The PDK used here is IHP SG13G2 with a modified .lib file: the timing, capacitance and power values were changed, while the .lef, .gds and wire RC files are unchanged. All results below are for the modified .lib, and differ from what the original PDK gives.

`src/rtl/serial_adder_ctrl.sv`:
```
// Bit-serial WIDTH-bit adder sequencer around the adder_1bit cell, LSB first, start/done handshake.
// Optional macro SERIAL_ADD_OVF_EN adds a two's-complement overflow output (ovf).

module adder_1bit (
    input  logic a,
    input  logic b,
    input  logic cin,
    output logic s,
    output logic cout
);
    assign s    = a ^ b ^ cin;
    assign cout = (a & b) | (cin & (a ^ b));
endmodule

module serial_adder_ctrl #(
    parameter int unsigned WIDTH = 8
) (
    input  logic             clk,
    input  logic             rst,
    input  logic             start,
    input  logic [WIDTH-1:0] a,
    input  logic [WIDTH-1:0] b,
    input  logic             cin,
    output logic             busy,
    output logic             done,
    output logic [WIDTH-1:0] sum,
    output logic             cout
`ifdef SERIAL_ADD_OVF_EN
    ,
    output logic             ovf
`endif
);

    localparam int unsigned CNT_W = $clog2(WIDTH);

    localparam logic [1:0] ST_IDLE  = 2'd0;
    localparam logic [1:0] ST_SHIFT = 2'd1;
    localparam logic [1:0] ST_DONE  = 2'd2;

    logic [1:0]       state;
    logic [1:0]       state_nxt;
    logic [WIDTH-1:0] a_sr;
    logic [WIDTH-1:0] b_sr;
    logic             carry;
    logic [CNT_W-1:0] cnt;
    logic             last_bit;
    logic             bit_s;
    logic             bit_cout;

    assign last_bit = (cnt == CNT_W'(WIDTH - 1));

    adder_1bit u_add (
        .a    (a_sr[0]),
        .b    (b_sr[0]),
        .cin  (carry),
        .s    (bit_s),
        .cout (bit_cout)
    );

    // State register
    always_ff @(posedge clk) begin
        if (rst) begin
            state <= ST_IDLE;
        end else begin
            state <= state_nxt;
        end
    end

    // Next-state logic
    always_comb begin
        state_nxt = state;
        case (state)
            ST_IDLE:  if (start) state_nxt = ST_SHIFT;
            ST_SHIFT: if (last_bit) state_nxt = ST_DONE;
            ST_DONE:  state_nxt = ST_IDLE;
            default:  state_nxt = ST_IDLE;
        endcase
    end

    // Datapath and registered status outputs
    always_ff @(posedge clk) begin
        if (rst) begin
            a_sr  <= '0;
            b_sr  <= '0;
            carry <= 1'b0;
            cnt   <= '0;
            sum   <= '0;
            cout  <= 1'b0;
            busy  <= 1'b0;
            done  <= 1'b0;
`ifdef SERIAL_ADD_OVF_EN
            ovf   <= 1'b0;
`endif
        end else begin
            busy <= (state_nxt == ST_SHIFT);
            done <= (state_nxt == ST_DONE);
            case (state)
                ST_IDLE: begin
                    if (start) begin
                        a_sr  <= a;
                        b_sr  <= b;
                        carry <= cin;
                        cnt   <= '0;
                    end
                end
                ST_SHIFT: begin
                    sum   <= {bit_s, sum[WIDTH-1:1]};
                    carry <= bit_cout;
                    a_sr  <= {1'b0, a_sr[WIDTH-1:1]};
                    b_sr  <= {1'b0, b_sr[WIDTH-1:1]};
                    // Counter holds at WIDTH-1 instead of wrapping
                    if (last_bit) begin
                        cout <= bit_cout;
`ifdef SERIAL_ADD_OVF_EN
                        ovf  <= carry ^ bit_cout;
`endif
                    end else begin
                        cnt <= cnt + CNT_W'(1);
                    end
                end
                default: ;
            endcase
        end
    end

endmodule

```
`config.mk`:
```
export PLATFORM = ihp-sg13g2
export DESIGN_NAME = serial_adder_ctrl
export DESIGN_NICKNAME = d
export VERILOG_FILES = /design/src/rtl/serial_adder_ctrl.sv
export SDC_FILE = /design/constraint.sdc
export NUM_CORES = 1
export LEC_CHECK = 0
export ABC_AREA = 0
export ABC_CLOCK_PERIOD_IN_PS = 1300
export BUFFER_PORTS_ARGS = -buffer_cell sg13g2_buf_2
export CORE_UTILIZATION = 35
export CTS_BUF_LIST = sg13g2_buf_4 sg13g2_buf_8 sg13g2_buf_16
export CTS_CLUSTER_SIZE = 6
export DETAILED_ROUTE_END_ITERATION = 6
export GPL_TIMING_DRIVEN = 1
export LIB_FILES = /design/modified/sg13g2_stdcell_typ_1p20V_25C.lib
export SLEW_MARGIN = 40
export SYNTH_ARGS = -nofsm -noshare
export SYNTH_HDL_FRONTEND = slang
export SYNTH_SLANG_ARGS = --single-unit
```
`constraint.sdc`:
```
create_clock -name clk -period 1.3 [get_ports clk]
set_input_delay 0 -clock clk [delete_from_list [all_inputs] [get_ports clk]]
set_output_delay 0 -clock clk [all_outputs]
set_load 0.05 [all_outputs]
```
`ihp-sg13g2_excerpts/config.mk`:
```
# Excerpt of ihp-sg13g2/config.mk
# The design's config.mk overrides what is set with ?=.
export DONT_USE_CELLS += \
sg13g2_lgcp_1 \
sg13g2_sighold \
sg13g2_slgcp_1 \
sg13g2_dfrbp_2
export CORE_MARGIN ?= 17.5
export PLACE_DENSITY ?= 0.65
export MIN_ROUTING_LAYER    ?= Metal2
export MAX_ROUTING_LAYER    ?= Metal5
```
`ihp-sg13g2_excerpts/tech.lef`:
```
# Excerpt of ihp-sg13g2/lef/sg13g2_tech.lef
LAYER Metal2
  TYPE ROUTING ;
  DIRECTION VERTICAL ;
  PITCH 0.48 ;
  WIDTH 0.20 ;
END Metal2
LAYER Metal3
  TYPE ROUTING ;
  DIRECTION HORIZONTAL ;
  PITCH 0.42 ;
  WIDTH 0.20 ;
END Metal3
LAYER Metal4
  TYPE ROUTING ;
  DIRECTION VERTICAL ;
  PITCH 0.48 ;
  WIDTH 0.20 ;
END Metal4
LAYER Metal5
  TYPE ROUTING ;
  DIRECTION HORIZONTAL ;
  PITCH 0.42 ;
  WIDTH 0.20 ;
END Metal5
# Excerpt of ihp-sg13g2/lef/sg13g2_stdcell.lef
SITE CoreSite
  CLASS CORE ;
  SIZE 0.48 BY 3.78 ;
END CoreSite
```
`ihp-sg13g2_excerpts/setRC.tcl`:
```
# Excerpt of ihp-sg13g2/setRC.tcl
# kohm/um and pF/um, for estimates until the routed wires are extracted.
set_layer_rc -layer Metal2 -resistance 2.53519E-03 -capacitance 1.69121E-04
set_layer_rc -layer Metal3 -resistance 1.54329E-03 -capacitance 1.82832E-04
set_layer_rc -layer Metal4 -resistance 6.31424E-04 -capacitance 1.66454E-04
set_layer_rc -layer Metal5 -resistance 6.84051E-04 -capacitance 8.57431E-05
set_wire_rc -signal -resistance 2.07259E-03 -capacitance 1.73072E-04
set_wire_rc -clock -resistance 2.48603E-03 -capacitance 1.44812E-04
```
`ihp-sg13g2_excerpts/modified/cells.lib`:
```
/* modified .lib (not the original values) */
/* Excerpt of the modified library that the flow read. Cells: for some kinds of gate, the type with
   the most instances after synthesis of the first run. Some cells of the worst setup path after
   synthesis of the first run are included. Delay tables are given for some arcs of that path, cut
   to the rows and columns near its slews and loads. Of an arc's conditions, only those that set its
   delay on the path are kept. Further tables are examples, with their first few index points only.
   Other cells, attributes and tables are omitted. */
/* /design/modified/sg13g2_stdcell_typ_1p20V_25C.lib (modified) */
library (sg13g2_stdcell_typ_1p20V_25C) {
  delay_model : table_lookup;
  capacitive_load_unit (1,pf);
  leakage_power_unit : "1pW";
  time_unit : "1ns";
  voltage_unit : "1V";
  input_threshold_pct_fall : 50;
  input_threshold_pct_rise : 50;
  nom_voltage : 1.2;
  output_threshold_pct_fall : 50;
  output_threshold_pct_rise : 50;
  slew_lower_threshold_pct_fall : 20;
  slew_lower_threshold_pct_rise : 20;
  slew_upper_threshold_pct_fall : 80;
  slew_upper_threshold_pct_rise : 80;
  power_lut_template (POWER_7x7ds1) {
    variable_1 : input_transition_time;
    variable_2 : total_output_net_capacitance;
  }
  lu_table_template (TIMING_DELAY_7x7ds1) {
    variable_1 : input_net_transition;
    variable_2 : total_output_net_capacitance;
  }
  power_lut_template (passive_POWER_7x1ds1) {
    variable_1 : input_transition_time;
  }
  cell (sg13g2_a221oi_1) {
    area : 14.5152;
    cell_leakage_power : 149.963;
    pin (Y) {
      direction : "output";
      function : "!((A1*A2)+(B1*B2)+C1)";
      timing () {
        related_pin : "A2";
        timing_sense : negative_unate;
        timing_type : combinational;
        when : "(A1 * B1 * !B2 * !C1)";
        cell_rise (TIMING_DELAY_7x7ds1) {
          index_1 ("0.0186, 0.0966, 0.174");
          index_2 ("0.001, 0.0234");
          values ( \
            "0.123366, 0.33101", \
            "0.154844, 0.363795", \
            "0.176228, 0.388151" \
          );
        }
      }
      internal_power () {
        related_pin : "C1";
        rise_power (POWER_7x7ds1) {
          index_1 ("0.0186, 0.0966, 0.174");
          index_2 ("0.001, 0.0234, 0.039");
          values ( \
            "0.00368025, 0.00398881, 0.00398984", \
            "0.00353875, 0.00375281, 0.00378697", \
            "0.00367167, 0.0037577, 0.0037282" \
          );
        }
      }
    }
    pin (A1) {
      direction : "input";
      capacitance : 0.00246224;
    }
    pin (A2) {
      direction : "input";
      capacitance : 0.00249205;
    }
    pin (B1) {
      direction : "input";
      capacitance : 0.00242736;
    }
    pin (B2) {
      direction : "input";
      capacitance : 0.00250709;
    }
    pin (C1) {
      direction : "input";
      capacitance : 0.0023704;
    }
  }
  cell (sg13g2_and3_1) {
    area : 12.7008;
    cell_leakage_power : 115.863;
    pin (X) {
      direction : "output";
      function : "(A*B*C)";
      timing () {
        related_pin : "A";
        timing_sense : positive_unate;
        timing_type : combinational;
        cell_rise (TIMING_DELAY_7x7ds1) {
          index_1 ("0.0186, 0.0966, 0.174");
          index_2 ("0.001, 0.0234");
          values ( \
            "0.0836074, 0.153922", \
            "0.113181, 0.183971", \
            "0.13471, 0.206927" \
          );
        }
      }
    }
    pin (A) {
      direction : "input";
      capacitance : 0.00174965;
    }
    pin (B) {
      direction : "input";
      capacitance : 0.00173494;
    }
    pin (C) {
      direction : "input";
      capacitance : 0.00174051;
    }
  }
  cell (sg13g2_buf_2) {
    area : 9.072;
    cell_leakage_power : 212.408;
    pin (X) {
      direction : "output";
      function : "A";
    }
    pin (A) {
      direction : "input";
      capacitance : 0.00191206;
    }
  }
  cell (sg13g2_buf_8) {
    area : 23.5872;
    pin (X) {
      direction : "output";
      function : "A";
      timing () {
        related_pin : "A";
        timing_sense : positive_unate;
        timing_type : combinational;
        cell_rise (TIMING_DELAY_7x7ds1) {
          index_1 ("0.0186, 0.0966, 0.174");
          index_2 ("0.001, 0.1872");
          values ( \
            "0.0670445, 0.154453", \
            "0.112414, 0.201234", \
            "0.141931, 0.233107" \
          );
        }
      }
    }
    pin (A) {
      direction : "input";
      capacitance : 0.00625302;
    }
  }
  cell (sg13g2_dfrbpq_1) {
    area : 48.9888;
    cell_leakage_power : 704.512;
    pin (Q) {
      direction : "output";
      function : "IQ";
      timing () {
        related_pin : "CLK";
        timing_sense : non_unate;
        timing_type : rising_edge;
        cell_rise (TIMING_DELAY_7x7ds1) {
          index_1 ("0.0186, 0.0966");
          index_2 ("0.039, 0.0648");
          values ( \
            "0.402605, 0.511848", \
            "0.460764, 0.569462" \
          );
        }
      }
    }
    pin (CLK) {
      direction : "input";
      capacitance : 0.00282507;
      internal_power () {
        rise_power (passive_POWER_7x1ds1) {
          index_1 ("0.0186, 0.0966");
          values ( \
            "0.012041, 0.0116199" \
          );
        }
      }
    }
    pin (D) {
      direction : "input";
      capacitance : 0.00144801;
    }
    pin (RESET_B) {
      direction : "input";
      capacitance : 0.00518839;
    }
    ff (IQ,IQN) {
      clear : "RESET_B'";
      clocked_on : "CLK";
      next_state : "D";
    }
  }
  cell (sg13g2_inv_1) {
    area : 5.4432;
    cell_leakage_power : 64.2633;
    pin (Y) {
      direction : "output";
      function : "!(A)";
      timing () {
        related_pin : "A";
        timing_sense : negative_unate;
        timing_type : combinational;
        cell_rise (TIMING_DELAY_7x7ds1) {
          index_1 ("0.0186, 0.0966");
          index_2 ("0.001, 0.0234, 0.039");
          values ( \
            "0.0302301, 0.124798, 0.188361", \
            "0.0585551, 0.187247, 0.253343" \
          );
        }
      }
    }
    pin (A) {
      direction : "input";
      capacitance : 0.00209324;
    }
  }
  cell (sg13g2_nand2_1) {
    area : 7.2576;
    cell_leakage_power : 95.0574;
    pin (Y) {
      direction : "output";
      function : "!(A*B)";
      internal_power () {
        related_pin : "B";
        rise_power (POWER_7x7ds1) {
          index_1 ("0.0186, 0.0966");
          index_2 ("0.001, 0.0234, 0.039");
          values ( \
            "0.00141943, 0.00152679, 0.00150883", \
            "0.00130842, 0.00142773, 0.00143152" \
          );
        }
      }
    }
    pin (A) {
      direction : "input";
      capacitance : 0.00236646;
    }
    pin (B) {
      direction : "input";
      capacitance : 0.00244206;
    }
  }
  cell (sg13g2_nand2_2) {
    area : 10.8864;
    pin (Y) {
      direction : "output";
      function : "!(A*B)";
      timing () {
        related_pin : "B";
        timing_sense : negative_unate;
        timing_type : combinational;
        cell_fall (TIMING_DELAY_7x7ds1) {
          index_1 ("0.0186, 0.0966, 0.174");
          index_2 ("0.001, 0.0468");
          values ( \
            "0.0301858, 0.119867", \
            "0.0516199, 0.153138", \
            "0.0636537, 0.181533" \
          );
        }
      }
    }
    pin (A) {
      direction : "input";
      capacitance : 0.00458513;
    }
    pin (B) {
      direction : "input";
      capacitance : 0.00468477;
    }
  }
  cell (sg13g2_nor2b_1) {
    area : 9.072;
    cell_leakage_power : 153.704;
    pin (Y) {
      direction : "output";
      function : "!(A+!B_N)";
      timing () {
        related_pin : "A";
        timing_sense : negative_unate;
        timing_type : combinational;
        cell_rise (TIMING_DELAY_7x7ds1) {
          index_1 ("0.0186, 0.0966");
          index_2 ("0.001, 0.0234");
          values ( \
            "0.0501572, 0.238685", \
            "0.0827208, 0.288771" \
          );
        }
      }
    }
    pin (A) {
      direction : "input";
      capacitance : 0.00219261;
    }
    pin (B_N) {
      direction : "input";
      capacitance : 0.00169945;
    }
  }
  cell (sg13g2_o21ai_1) {
    area : 9.072;
    cell_leakage_power : 191.226;
    pin (Y) {
      direction : "output";
      function : "!((A1+A2)*B1)";
      timing () {
        related_pin : "A1";
        timing_sense : negative_unate;
        timing_type : combinational;
        cell_rise (TIMING_DELAY_7x7ds1) {
          index_1 ("0.0186, 0.0966");
          index_2 ("0.001, 0.0234");
          values ( \
            "0.0768677, 0.257171", \
            "0.109651, 0.294437" \
          );
        }
      }
    }
    pin (A1) {
      direction : "input";
      capacitance : 0.00343898;
    }
    pin (A2) {
      direction : "input";
      capacitance : 0.00340741;
    }
    pin (B1) {
      direction : "input";
      capacitance : 0.00327382;
    }
  }
  cell (sg13g2_or2_1) {
    area : 9.072;
    cell_leakage_power : 136.725;
    pin (X) {
      direction : "output";
      function : "(A+B)";
      timing () {
        related_pin : "A";
        timing_sense : positive_unate;
        timing_type : combinational;
        cell_rise (TIMING_DELAY_7x7ds1) {
          index_1 ("0.3294, 0.6408");
          index_2 ("0.001, 0.0234");
          values ( \
            "0.197844, 0.287886", \
            "0.258358, 0.358309" \
          );
        }
      }
    }
    pin (A) {
      direction : "input";
      capacitance : 0.00175281;
    }
    pin (B) {
      direction : "input";
      capacitance : 0.00163096;
    }
  }
  cell (sg13g2_tiehi) {
    area : 7.2576;
    cell_leakage_power : 74.9053;
    pin (L_HI) {
      direction : "output";
      function : "1";
    }
  }
  cell (sg13g2_xnor2_1) {
    area : 14.5152;
    cell_leakage_power : 163.604;
    pin (Y) {
      direction : "output";
      function : "!(A^B)";
      timing () {
        related_pin : "A";
        timing_sense : non_unate;
        timing_type : combinational;
        cell_rise (TIMING_DELAY_7x7ds1) {
          index_1 ("0.0186, 0.0966");
          index_2 ("0.001, 0.0234");
          values ( \
            "0.0620116, 0.212513", \
            "0.0934091, 0.249185" \
          );
        }
      }
    }
    pin (A) {
      direction : "input";
      capacitance : 0.00539692;
    }
    pin (B) {
      direction : "input";
      capacitance : 0.00488478;
    }
  }
}
```
(results with the modified .lib)
Word-level counts from Yosys, hierarchy flattened
Index checks and enable logic that the tools add are counted. Widths: inputs -> output; s select.

Logic and storage cells: 38. Output and inout port bits: 11. Register bits: 33.

Reduce and logical (&&, ||, !) cells: 5. Add/subtract/negate cells: 1. Equality and inequality tests: 6. Bitwise logic cells: 5. Mux-type cells: 12.

Operators with widths (number): $pmux 8 s2 (2); $mux 8 (2); $mux 3 (2); $pmux 3 s2 (1); $eq 2x1->1 const B (2); $mux 2 (2); $ne 2x2->1 const B (2); $pmux 2 s2 (1); $reduce_and 2->1 (2); $add 3x1->3 const B (1); $eq 3x3->1 const B (1); $reduce_and 3->1 (1); $and 1x1->1 (2); $eq 2x2->1 const B (1); $logic_not 2->1 (1); $pmux 1 s2 (1); $reduce_bool 2->1 (1); $xor 1x1->1 (2); $mux 1 (1); $or 1x1->1 (1).

Longest topological paths before layout
Gate-level depths: netlist of the first run.

Depth in word-level cells: 4. Mapped depth: 5.

Cells and area by module
A second synthesis of the first run with hierarchy kept.

Cells, all modules: 165. Area total of the unflattened synthesis: 2728.8 um^2.

By module, submodules not included: serial_adder_ctrl (cells an instance 160, times used 1, area each 2676.2 um^2); adder_1bit (cells an instance 5, times used 1, area each 52.6 um^2).

Least setup slack after synthesis of the first run
No wires, ideal clock.

Path kind: register -> register. From: register, netlist name busy. To: register a_sr[0]. Path buffers: 2. Setup slack: -0.027 ns. Stages on the path, launching flop included: 6. Arrival time: 1.116 ns. Setup time: 0.211 ns. Data required time: 1.089 ns. Path through: dfrbpq_1 > or2_1 > buf_8 > nand2_2 > buf_4 > a221oi_1.

RTL lines: to (signal assigned) (line 109) `a_sr <= {1'b0, a_sr[WIDTH-1:1]};`; to (decl) (line 42) `logic [WIDTH-1:0] a_sr;`.

Use of the excerpt's cells after synthesis of the first run
Instances and area: dfrbpq_1 (number 31, area of all instances 1518.7 um^2); nand2_1 (number 28, area of all instances 203.2 um^2); inv_1 (number 17, area of all instances 92.5 um^2); a221oi_1 (number 16, area of all instances 232.2 um^2); and3_1 (number 15, area of all instances 190.5 um^2); buf_2 (number 9, area of all instances 81.6 um^2); o21ai_1 (number 6, area of all instances 54.4 um^2); nor2b_1 (number 3, area of all instances 27.2 um^2); buf_8 (number 2, area of all instances 47.2 um^2); or2_1 (number 2, area of all instances 18.1 um^2); xnor2_1 (number 1, area of all instances 14.5 um^2); nand2_2 (number 1, area of all instances 10.9 um^2); tiehi (number 1, area of all instances 7.3 um^2); types not in the excerpt (14) (number 52, area of all instances 551.6 um^2); all cells (number 184, area of all instances 3050.0 um^2).

Cell delays on the worst setup path before layout of the first run
No wires, ideal clock.

Path kind: register -> register. Clock arrival at the launching flip-flop: 0.0000 ns.

Arcs: dfrbpq_1 (arc CLK->Q, transitions rise->rise, input transition 0.0000 ns, fanout 6, output load 0.0605 pF, arc delay 0.4798 ns, arrival at the output 0.4798 ns); or2_1 (arc A->X, transitions rise->rise, input transition 0.3826 ns, fanout 1, output load 0.0064 pF, arc delay 0.2301 ns, arrival at the output 0.7099 ns); buf_8 (arc A->X, transitions rise->rise, input transition 0.0616 ns, fanout 7, output load 0.0201 pF, arc delay 0.1011 ns, arrival at the output 0.8110 ns); nand2_2 (arc B->Y, transitions rise->fall, input transition 0.0306 ns, fanout 5, output load 0.0124 pF, arc delay 0.0563 ns, arrival at the output 0.8672 ns); buf_4 (arc A->X, transitions fall->fall, input transition 0.0488 ns, fanout 10, output load 0.0245 pF, arc delay 0.1120 ns, arrival at the output 0.9792 ns); a221oi_1 (arc A2->Y, transitions fall->rise, input transition 0.0413 ns, fanout 1, output load 0.0014 pF, arc delay 0.1366 ns, arrival at the output 1.1158 ns).

Arrival time: 1.1158 ns. Data required time: 1.0886 ns. Setup slack: -0.0272 ns.

(results with the modified .lib)
==> summary.md, run 1 <==
The run finished with clean final reports. For this configuration, the core starts out at a cell density of 36.29%. The tools report the synthesized instance count as 184.

The via count of the first global-routing pass was 1572. In the finished design, the share of the clock period the worst path needs comes to 91.22%. The synthesized netlist devotes 26.83% of its cell area to simple gates.

The sum of internal, switching and leakage power came out at 2143 uW. The achievable frequency is 843.2 MHz, and the fraction of the mapped netlist area in compound gates is 13.50%. The run gives 0 ns as the final total negative setup slack.

The die is 128.4 um wide. In this run the post-CTS setup repair buffer count came out at 0. The wire-length estimate of the detail-placed layout is 4.364 mm. Relative to the synthesized area, the layout overhead comes to 31.65%.

Counting flops and latches in the post-synthesis netlist gives 31. The first detailed-routing pass ran for 4 iterations. The logs give 9 for the pin count of the biggest net entering global routing and 0.27 ns for the source-to-sink clock delay at the later pin of the worst-skew pair. The logs give 31 for the number of clock sinks seen by CTS and 0.1141 ns for the final worst slack.

The class of the tightest hold or removal check was input pin to register. Sorting the synthesized cells by area gives the leading types as dfrbpq_1 (50%), a221oi_1 (7.6%), nand2_1 (6.7%). The total of warnings raised by yosys is 1.

The total via count in the routed design was 1518. After synthesis, the most frequently instantiated cells are dfrbpq_1 (31), nand2_1 (28), inv_1 (17), a221oi_1 (16), and3_1 (15). In the routed layout, each cell is associated on average with a via count of 5.289.

Critical path class: register to register. In this run the cell area of the synthesized design comes to 3050 um2. The number of I/O port buffers was 30. TritonCTS built the clock tree. The clock passes through at most 2 buffers. The worst supply voltage drop on vdd was 4.335 mV. The average cell area after synthesis came out at 16.58 um2.

The signal arrival time at the worst endpoint was 1.22 ns; the fraction of final layout cells with drive strength greater than 1 was 16.72%. The count of nets left with antenna violations once routing finished came out at 0. The cell taking the most area after synthesis was dfrbpq_1.

Routability-driven placement finished with a final weighted congestion of 0.4484. The first global-routing pass estimated 9.403 mm of wire. After Yosys synthesis, XOR and XNOR cells account for 0.4759% of the synthesized area.

In the final design database the tool counted 302 nets. dfrbpq_1 is the most common cell in the netlist. The number of antenna diodes in the final layout is 0. The run gives 8404 um2 as the total core area. Summed over all layers, the global routing overflow is 0.

The number of antenna violations at the first check in global routing came out at 0. The height of the chip was 128.4 um. Across the run, the number of max-cap violations was 0. Clock-pin slew was measured on the worst setup and hold paths at 0.05 ns. The worst path in the final design needs a cycle of 1.186 ns, including I/O delays and setup. Summing the sequential cell areas from Yosys gives 49.79% of the chip area. The logs give 0 for the total of endpoints with negative setup slack in the final report and 0 for the number of remaining DRC errors. Aggregate global-route resource usage: 5.356%. The site row count was 24. The number of pins exceeding their max-slew limit in the final report came out at 0.

In this run the static leakage power is 0.3721 uW. In this run the power density over the cells is 533.8 nW/um2. STA classifies the critical path endpoint as a register.

Inserted tap cell count: 0. The number of fill cells came out at 511. In the synthesized netlist the dominant register cell turns out to be dfrbpq_1. Multiplexer cells account for 0% of the synthesized area.

CTS built an H-tree with a depth of 3. The worst setup path is launched from a register. Setup repair after global routing left no endpoint under its margin.

The synthesized design devotes to its leading area cell type 49.79% of total area. At the pin with the least slew margin, the transition time is 0.2718 ns. STA puts the critical path data required time at 1.34 ns. The max-fanout violation count was 0.

The netlist uses 27 different library cells. Summing all non-filler instances in the final layout gives an area of 4015 um2. The tools report the total wire length after detailed routing as 5.848 mm. The floorplan step defined a die boundary enclosing 16470 um2. In this run the tightest slew margin relative to its limit is 89.16%.

In this run the worst path has a maximum fanout of 8. The logs give 0.1178 ns for the worst slack at placement and 0 for the number of endpoints with negative hold slack in the final report. Dividing the detail-routed wire length by the instance count gives 20.38 um. Clock skew on the completed layout was measured at 0.008495 ns. Counting the buffers created by CTS gives 9. The total placed instance area was 3554 um2; the number of DRC markers after the initial detailed-route iteration was 96.

By area, the combinational part of the netlist is dominated by simple AND/OR/NAND/NOR gates. The number of top-level pins came out at 31. CTS placed an instance of buf_4 at the clock tree root.
[repair_timing]
action / in CTS / in global routing
gates resized for setup: 0 / 3
setup endpoints to repair: 0 / 2
endpoints found under the hold margin: 17 / 0
hold buffers: 17 / 0
[critical path, cell delays in order, from the launching register on]
cell	delay (ns)
dfrbpq_1	0.32
buf_2	0.17
buf_1	0.13
nand3b_1	0.10
and3_1	0.09
a221oi_1	0.16
[metrics by stage]
stage	hold slack (ns)	instances	utilization, %
2_1_floorplan	0.1280	214	-
3_3_place_gp	0.2152	254	42.29
3_5_place_dp	0.2186	254	42.29
4_1_cts	0.03585	287	47.71
5_1_grt	0.04804	287	47.78
6_report	0.04477	287	47.78
[placed cells by master, fill, tap and decap left out, types with 2 or more instances in the layout]
cell type / n
a21o_1: 2
a21oi_1: 11
a221oi_1: 16
and3_1: 15
buf_1: 22
buf_2: 34
buf_4: 10
dfrbpq_1: 30
dlygate4sd3_1: 17
inv_1: 23
nand2_1: 28
nand3_1: 7
nand3b_1: 14
nand4_1: 5
nor2b_1: 3
nor3_1: 2
o21ai_1: 6
tiehi: 31
[cell type report]
| class | instances | area, um2 | area share, % |
|---|---|---|---|
| Sequential cell | 31 | 1520 | 37.87 |
| Multi-Input combinational cell | 118 | 1246 | 31.04 |
| Timing Repair Buffer | 73 | 745.7 | 18.57 |
| Tie cell | 31 | 225.0 | 5.603 |
| Clock buffer | 10 | 145.2 | 3.615 |
| Inverter | 18 | 99.79 | 2.485 |
| Clock inverter | 6 | 32.66 | 0.8134 |
[cell families (layout without fill, tap and decap cells)]
family                    after synthesis  after routing
and+or+nand+nor                        82             82
xor gates and xnor gates                1              1
buffers and inverters                  34            107
DFF                                    31             31
other                                   1             31
AOI/OAI and AO/OA                      35             35
[where the power goes]
group	total, uW	switching [uW]	internal (uW)
clock network	476	238	237
logic	180	97.2	82.6
registers	1490	20.3	1470
[metal layers]
layer   GRT usage [%]  wire length, um  vias up
Metal5              0                0        -
Metal4              0               38        0
Metal3          8.282             2532       14
Metal2          13.78             3277      662
Metal1              -                -      842
[sequential cells by signal, indices dropped and copies added, names as in the netlist]
register	count
b_sr	8
sum	8
done	1
busy	1
a_sr	8
cnt	3
carry	1
cout	1
[worst paths after layout]
path	slack, ns	end	start	cells past startpoint
min	0.04	a_sr[5]	rst	3
max reg2reg	0.11	b_sr[4]	done	5
min reg2reg	0.42	sum[0]	sum[0]	2
max	0.11	b_sr[4]	done	5
Power figures use the tool's default switching activity.
==> run 2: changes to the inputs <==
- ABC_CLOCK_PERIOD_IN_PS: 1300 -> 1500
- clock period: 1.3 -> 1.5 ns (I/O delays scaled with it)
(results with the modified .lib)
==> summary.md, run 2 (same netlist as run 1, synthesis figures left out) <==
The non-filler instance count after layout came out at 279 (was 287). Number of endpoints with negative hold slack in the final report: 0 (unchanged). TritonCTS built the clock tree.

Buffer cell driving the clock tree root: buf_4 (unchanged). Critical path's most frequent cell: buf_1. For the area enclosed by the die boundary, the log shows 16470 um2 (unchanged). The post-CTS setup buffer count was 0 (unchanged). The time the final worst path needs with I/O delays and setup was 1.214 ns (was 1.186 ns). Critical path class: register to register (unchanged). The number of nets in the layout is 300 (was 302), and the pin count of the biggest net entering global routing is 9 (unchanged). CP Cell Sequence: buf_1 > nand2b_1 > buf_1 > nand2_1 > a21oi_1 (was buf_2 > buf_1 > nand3b_1 > and3_1 > a221oi_1). The share of the cycle needed by the critical path after routing came out at 80.95% (was 91.22%).

The fraction of final layout cells with drive strength greater than 1 is 15.05% (was 16.72%), and the actual slew at the worst max-slew pin is 0.3370 ns (was 0.2718 ns). For the hold slack, the log shows 0.1656 ns (was 0.04477 ns). Total via count in the routed design: 1517 (was 1518). The tools report the final total negative setup slack as 0 ns (unchanged). The delay contributed by the slowest stage of the critical path works out to 0.31 ns (was 0.32 ns). Most frequent cells in the layout: dfrbpq_1 (31), tiehi (31), buf_2 (30), nand2_1 (28), buf_1 (23) (was buf_2 (34), tiehi (31), dfrbpq_1 (30), nand2_1 (28), inv_1 (23)). Number of nets still failing antenna checks after routing: 0 (unchanged).

The level count of the clock H-tree is 3 (unchanged), and the signal arrival time at the worst endpoint is 1.29 ns (was 1.22 ns). The reported leakage power was 0.3738 uW (was 0.3721 uW). The source-to-sink clock delay at the later pin of the worst-skew pair came out at 0.26 ns (was 0.27 ns). The register clock-pin slew on the reported worst setup and hold paths is 0.05 ns (about the same), and the inserted tap cell count is 0 (unchanged).

The tools report the worst supply voltage drop on vdd as 2.058 mV (was 4.335 mV). The signed area change from the synthesized netlist to the final layout works out to 30.04% (was 31.65%). The cell at the slowest stage of the critical path is dfrbpq_1 (unchanged). The class of the tightest hold or removal check was input pin to register (unchanged).

The max-fanout violation count is 0 (unchanged). Critical path required time: 1.58 ns (was 1.34 ns). The run gives 2 (unchanged) as the buffer levels on the longest clock path. The tools report the type of origin of the critical path as a register (unchanged).

The post-detailed-route via-to-cell ratio is 5.437 (was 5.289). The number of fill cells is 515 (was 511). Floorplan die width: 128.4 um (unchanged). The worst slew margin relative to its limit is 86.56% (was 89.16%). Setup repair after global routing left no endpoint under its margin. The number of remaining DRC errors is 0 (unchanged), and the sum of buffers and inverters on the critical path is 2 (unchanged). The number of clock sinks seen by CTS is 31 (unchanged), and the post-route cell area is 3966 um2 (was 4015 um2).

The number of buffers inserted during clock tree synthesis is 9 (unchanged), and the per-cell routed wire length is 20.97 um (was 20.38 um). The post-detailed-placement half-perimeter wirelength was 4.409 mm (was 4.364 mm); the aggregate global-route resource usage was 5.350% (was 5.356%). The total congestion overflow after global routing is 0 (unchanged), and the height of the chip is 128.4 um (unchanged). Total placed instance area: 3527 um2 (was 3554 um2). For the total wire length after detailed routing, the log shows 5.852 mm (was 5.848 mm). The logs give 251 (was 254) for the count of placed standard cells including taps and 131 (was 96) for the number of DRC markers after the initial detailed-route iteration. Via count of the first global-routing pass: 1617 (was 1572). Top Registers: a_sr x8, b_sr x8, sum x8 (unchanged). The worst-case clock skew was 0.005495 ns (was 0.008495 ns). The number of I/O port buffers was 30 (unchanged). The flip-flop and latch area is 1519 um2 (was 1520 um2).

The first-pass iteration count of the detailed router was 4 (unchanged). The maximum fanout along the worst path came out at 8 (unchanged). The flow ran to the end, and the final reports show no timing, DRC or antenna violations. The power per standard cell area came out at 463.2 nW/um2 (was 533.8 nW/um2). The final RePlAce weighted congestion came out at 0.4487 (was 0.4484). The site row count is 24 (unchanged). The tools report the kind of capture point of the worst setup path as a register (unchanged).

The number of max-cap violations was 0 (unchanged); the number of antenna violations at the first check in global routing was 0 (unchanged). The logs give 31 (unchanged) for the number of top-level pins and 36.29% (unchanged) for the starting utilization of the core area. The top cell family by delay on the critical path is buffers and inverters (was flip-flops). The count of antenna diodes in the layout was 0 (unchanged); the total core area was 8404 um2 (unchanged).

The achievable frequency came out at 823.5 MHz (was 843.2 MHz). The tools report the total of endpoints with negative setup slack in the final report as 0 (unchanged). The global-route wire length before repair was 9.453 mm (was 9.403 mm); the total area of multi-input combinational cells was 1245 um2 (was 1246 um2). The number of pins exceeding their max-slew limit in the final report is 0 (unchanged).
run 2: stage by stage:
| stage | worst slack (ns) | total power (uW) | utilization [%] |
|---|---|---|---|
| after detailed placement | 0.2888 | 1436 | 41.97 |
| after floorplan | 0.1728 | 1393 | - |
| after global routing | 0.1569 | 1911 | 47.19 |
| after CTS | 0.2720 | 1853 | 47.19 |
| after global placement | 0.3295 | 1434 | 41.97 |
| final | 0.2857 | 1837 | 47.19 |
run 2: worst paths after layout:
| check | startpoint | end | slack (ns) | depth (start not counted) |
|---|---|---|---|---|
| worst min register to register | sum[0] | sum[0] | 0.41 | 2 |
| worst min-delay path | start | carry | 0.17 | 4 |
| worst max register to register | busy | sum[3] | 0.29 | 5 |
| worst max-delay path | busy | sum[3] | 0.29 | 5 |
run 2: what timing repair did:
action,CTS,global route
hold buffers,18,0
endpoints found under the setup margin,0,0
endpoints found under the hold margin,17,0
resized for setup,0,0
run 2: worst register-to-register path: cells and delay by family, from the launching register on:
kind | cells | stage delay [ns]
DFF | 1 | 0.31
and+or+nand+nor | 2 | 0.26
buffers and inverters | 2 | 0.40
AOI/OAI and AO/OA | 1 | 0.06
run 2: cell type report:
type,count,share of cell area (%)
clock buffers,10,3.660
inverters,18,2.516
multi-input cells,118,31.38
flip-flops and latches,31,38.29
tie cells,31,5.672
repair buffers,71,18.48
run 2: metal layers:
layer | global-route usage (%) | vias up | wire length, um
Metal1 | - | 829 | -
Metal2 | 14.04 | 660 | 3254
Metal3 | 8.060 | 28 | 2479
Metal4 | 0 | 0 | 119
Metal5 | 0 | - | 0
run 2: power by group:
group | switching [uW] | internal [uW]
combinational | 83.6 | 71.2
clock | 195 | 199
sequential | 17.5 | 1270
total | 296 | 1540
==> run 3: changes to the inputs <==
- ABC_CLOCK_PERIOD_IN_PS: 1500 -> 1000
- clock period: 1.5 -> 1 ns (I/O delays scaled with it)
(results with the modified .lib)
==> summary.md, run 3 (same netlist as run 1, synthesis figures left out) <==
The fraction of final layout cells with drive strength greater than 1 is 28.21% (was 15.05%). The buffer cell driving the clock tree root was buf_4 (unchanged). Sum of buffers and inverters on the critical path: 2 (unchanged). The power per standard cell area was 629.2 nW/um2 (was 463.2 nW/um2). The maximum fanout along the worst path was 5 (was 8); the per-cell routed wire length was 21.31 um (was 20.97 um).

The checks that failed: negative setup slack. The number of nets in the layout is 328 (was 300), and the global-route wire length before repair is 10.27 mm (was 9.453 mm). The signed area change from the synthesized netlist to the final layout is 48.90% (was 30.04%). Most frequent cells in the layout: buf_2 (38), tiehi (31), dfrbpq_1 (29), buf_1 (27), inv_1 (22) (was dfrbpq_1 (31), tiehi (31), buf_2 (30), nand2_1 (28), buf_1 (23)). The final core area utilization was 54.04% (was 47.19%). The height of the chip is 128.4 um (unchanged). The tools report the worst-case clock skew as 0.006421 ns (was 0.005495 ns). For the signal arrival time at the worst endpoint, the log shows 1.22 ns (was 1.29 ns).

Top Registers: a_sr x8, b_sr x8, sum x8 (unchanged). The net switching component of the power came out at 485.6 uW (was 295.9 uW). The number of endpoints with negative hold slack in the final report came out at 0 (unchanged).

The post-detailed-route via-to-cell ratio is 5.362 (was 5.437), and the delay contributed by the slowest stage of the critical path is 0.32 ns (was 0.31 ns). The first-pass iteration count of the detailed router is 4 (unchanged). The count of antenna diodes in the layout is 0 (unchanged), and the pin count of the biggest net entering global routing is 9 (unchanged). The run gives 5.613 mV (was 2.058 mV) as the worst supply voltage drop on vdd. For the total via count in the routed design, the log shows 1673 (was 1517). The site row count was 24 (unchanged); the number of pins exceeding their max-slew limit in the final report was 0 (unchanged). The actual slew at the worst max-slew pin works out to 0.2418 ns (was 0.3370 ns).

The class of the tightest hold or removal check was input pin to register (unchanged). Final RePlAce weighted congestion: 0.4529 (was 0.4487). CP Cell Sequence: buf_8 > buf_1 > nand4_1 > o21ai_1 > a21oi_1 (was buf_1 > nand2b_1 > buf_1 > nand2_1 > a21oi_1). Cell at the slowest stage of the critical path: dfrbpq_2 (was dfrbpq_1). The run gives 5.836% (was 5.350%) as the aggregate global-route resource usage. The number of nets still failing antenna checks after routing is 0 (unchanged), and the post-detailed-placement half-perimeter wirelength is 4.500 mm (was 4.409 mm). The cell-internal power was 2372 uW (was 1541 uW). The via count of the first global-routing pass was 1723 (was 1617). The run gives 9 (unchanged) as the number of buffers inserted during clock tree synthesis. The portion of total power attributed to combinational logic came out at 10.6% (was 8.4%).

The share of the cycle needed by the critical path after routing came out at 114.4% (was 80.95%). The run gives 2 (unchanged) as the buffer levels on the longest clock path. The flow ran to the end, but the final reports show violations. The number of top-level pins was 31 (unchanged); the sum of internal, switching and leakage power was 2858 uW (was 1837 uW).

The total of endpoints with negative setup slack in the final report is 28 (was 0). The top cell family by delay on the critical path was flip-flops (was buffers and inverters). The fraction of power spent switching nets was 16.99% (was 16.11%); the total core area was 8404 um2 (unchanged).

For the clock group share of total power, the log shows 21.7% (was 21.4%). The max-fanout violation count is 0 (unchanged). The total wire length after detailed routing was 6.650 mm (was 5.852 mm). The achievable frequency is 874.4 MHz (was 823.5 MHz). The logs give 0 (unchanged) for the number of antenna violations at the first check in global routing and 0.27 ns (was 0.26 ns) for the source-to-sink clock delay at the later pin of the worst-skew pair. The reported leakage power was 0.3349 uW (was 0.3738 uW); the level count of the clock H-tree was 3 (unchanged). TritonCTS built the clock tree. For the inserted tap cell count, the log shows 0 (unchanged). The minimum setup slack among reg-to-reg paths was -0.14 ns (was 0.29 ns); the critical path required time was 1.07 ns (was 1.58 ns).

The number of DRC markers after the initial detailed-route iteration came out at 144 (was 131). Kind of capture point of the worst setup path: a register (unchanged). The time the final worst path needs with I/O delays and setup works out to 1.144 ns (was 1.214 ns). The number of I/O port buffers came out at 30 (unchanged).

The area enclosed by the die boundary is 16470 um2 (unchanged), and the final worst slack is -0.1436 ns (was 0.2857 ns). Setup repair after global routing could not meet its margin everywhere. For the worst slew margin relative to its limit, the log shows 90.36% (was 86.56%). For the number of clock sinks seen by CTS, the log shows 31 (unchanged). The total congestion overflow after global routing is 0 (unchanged). The floorplan die width was 128.4 um (unchanged). Type of origin of the critical path: a register (unchanged).

Starting utilization of the core area: 36.29% (unchanged). The critical path class is register to register (unchanged). The number of max-cap violations was 0 (unchanged); the part of the total power dissipated in sequential elements was 67.7% (was 70.1%).

The register clock-pin slew on the reported worst setup and hold paths was 0.05 ns (about the same); the worst slack at placement was -0.07373 ns (was 0.2888 ns). The most common library cell in the layout ignoring fill and taps is buf_2. The number of remaining DRC errors came out at 0 (unchanged).
==> run 3: changes by cell type in the layout (fill, tap and decap cells not counted), sizes merged <==
cell / before / now
buf: 63 / 92
inv: 18 / 23
dlygate4sd3: 18 / 17
==> run 3: area by class of cell <==
class                           count  area [um2]
Fill cell                         504        3863
Sequential cell                    31        1522
Multi-Input combinational cell    118        1328
Timing Repair Buffer               99        1183
Tie cell                           31       225.0
Clock buffer                       10       145.2
Inverter                           18       110.7
Clock inverter                      5       27.22
==> run 3: layer usage <==
layer	track usage (%)	up-vias	routed length [um]	part of all wire, %
Metal4	0	0	297	4.5
Metal5	0	-	0	0
Metal1	-	898	-	-
Metal3	8.747	49	2685	40
Metal2	15.38	726	3666	55
==> run 3: what timing repair did <==
action,4_1_cts,5_1_grt
pin swaps,16,7
setup buffers,6,10
gates resized for setup,23,25
endpoints found under the setup margin,29,33
endpoints found under the hold margin,17,0
hold buffers,17,0
==> run 3: through the flow <==
stage	std cells	instance area, um2	setup TNS (ns)	hold WS, ns
finish	312	4541	-2.104	0.06633
floorplan	214	3324	-3.173	0.1280
global placement	267	3687	-0.5993	0.2131
detailed placement	267	3687	-1.027	0.2164
global route	312	4541	-3.790	0.05265
CTS	304	4329	-1.329	0.05103
==> run 3: path summary, 6_finish.rpt <==
kind	startpoint	to	cells after the start
min	rst	a_sr[4]	3
max reg2reg	busy	cout	5
max	busy	cout	5
min reg2reg	sum[0]	sum[0]	2
==> run 3: power groups by stage <==
stage	registers, uW	clock network (uW)	logic (uW)
finish	1930	621	303
global route	1940	697	337
CTS	1930	632	274
detailed placement	1960	0	210
global placement	1960	0	207
floorplan	1960	0	133
==> run 3: tightest hold or removal path: stages <==
cell,delay [ns]
buf_2,0.10
buf_1,0.13
a221oi_1,0.05
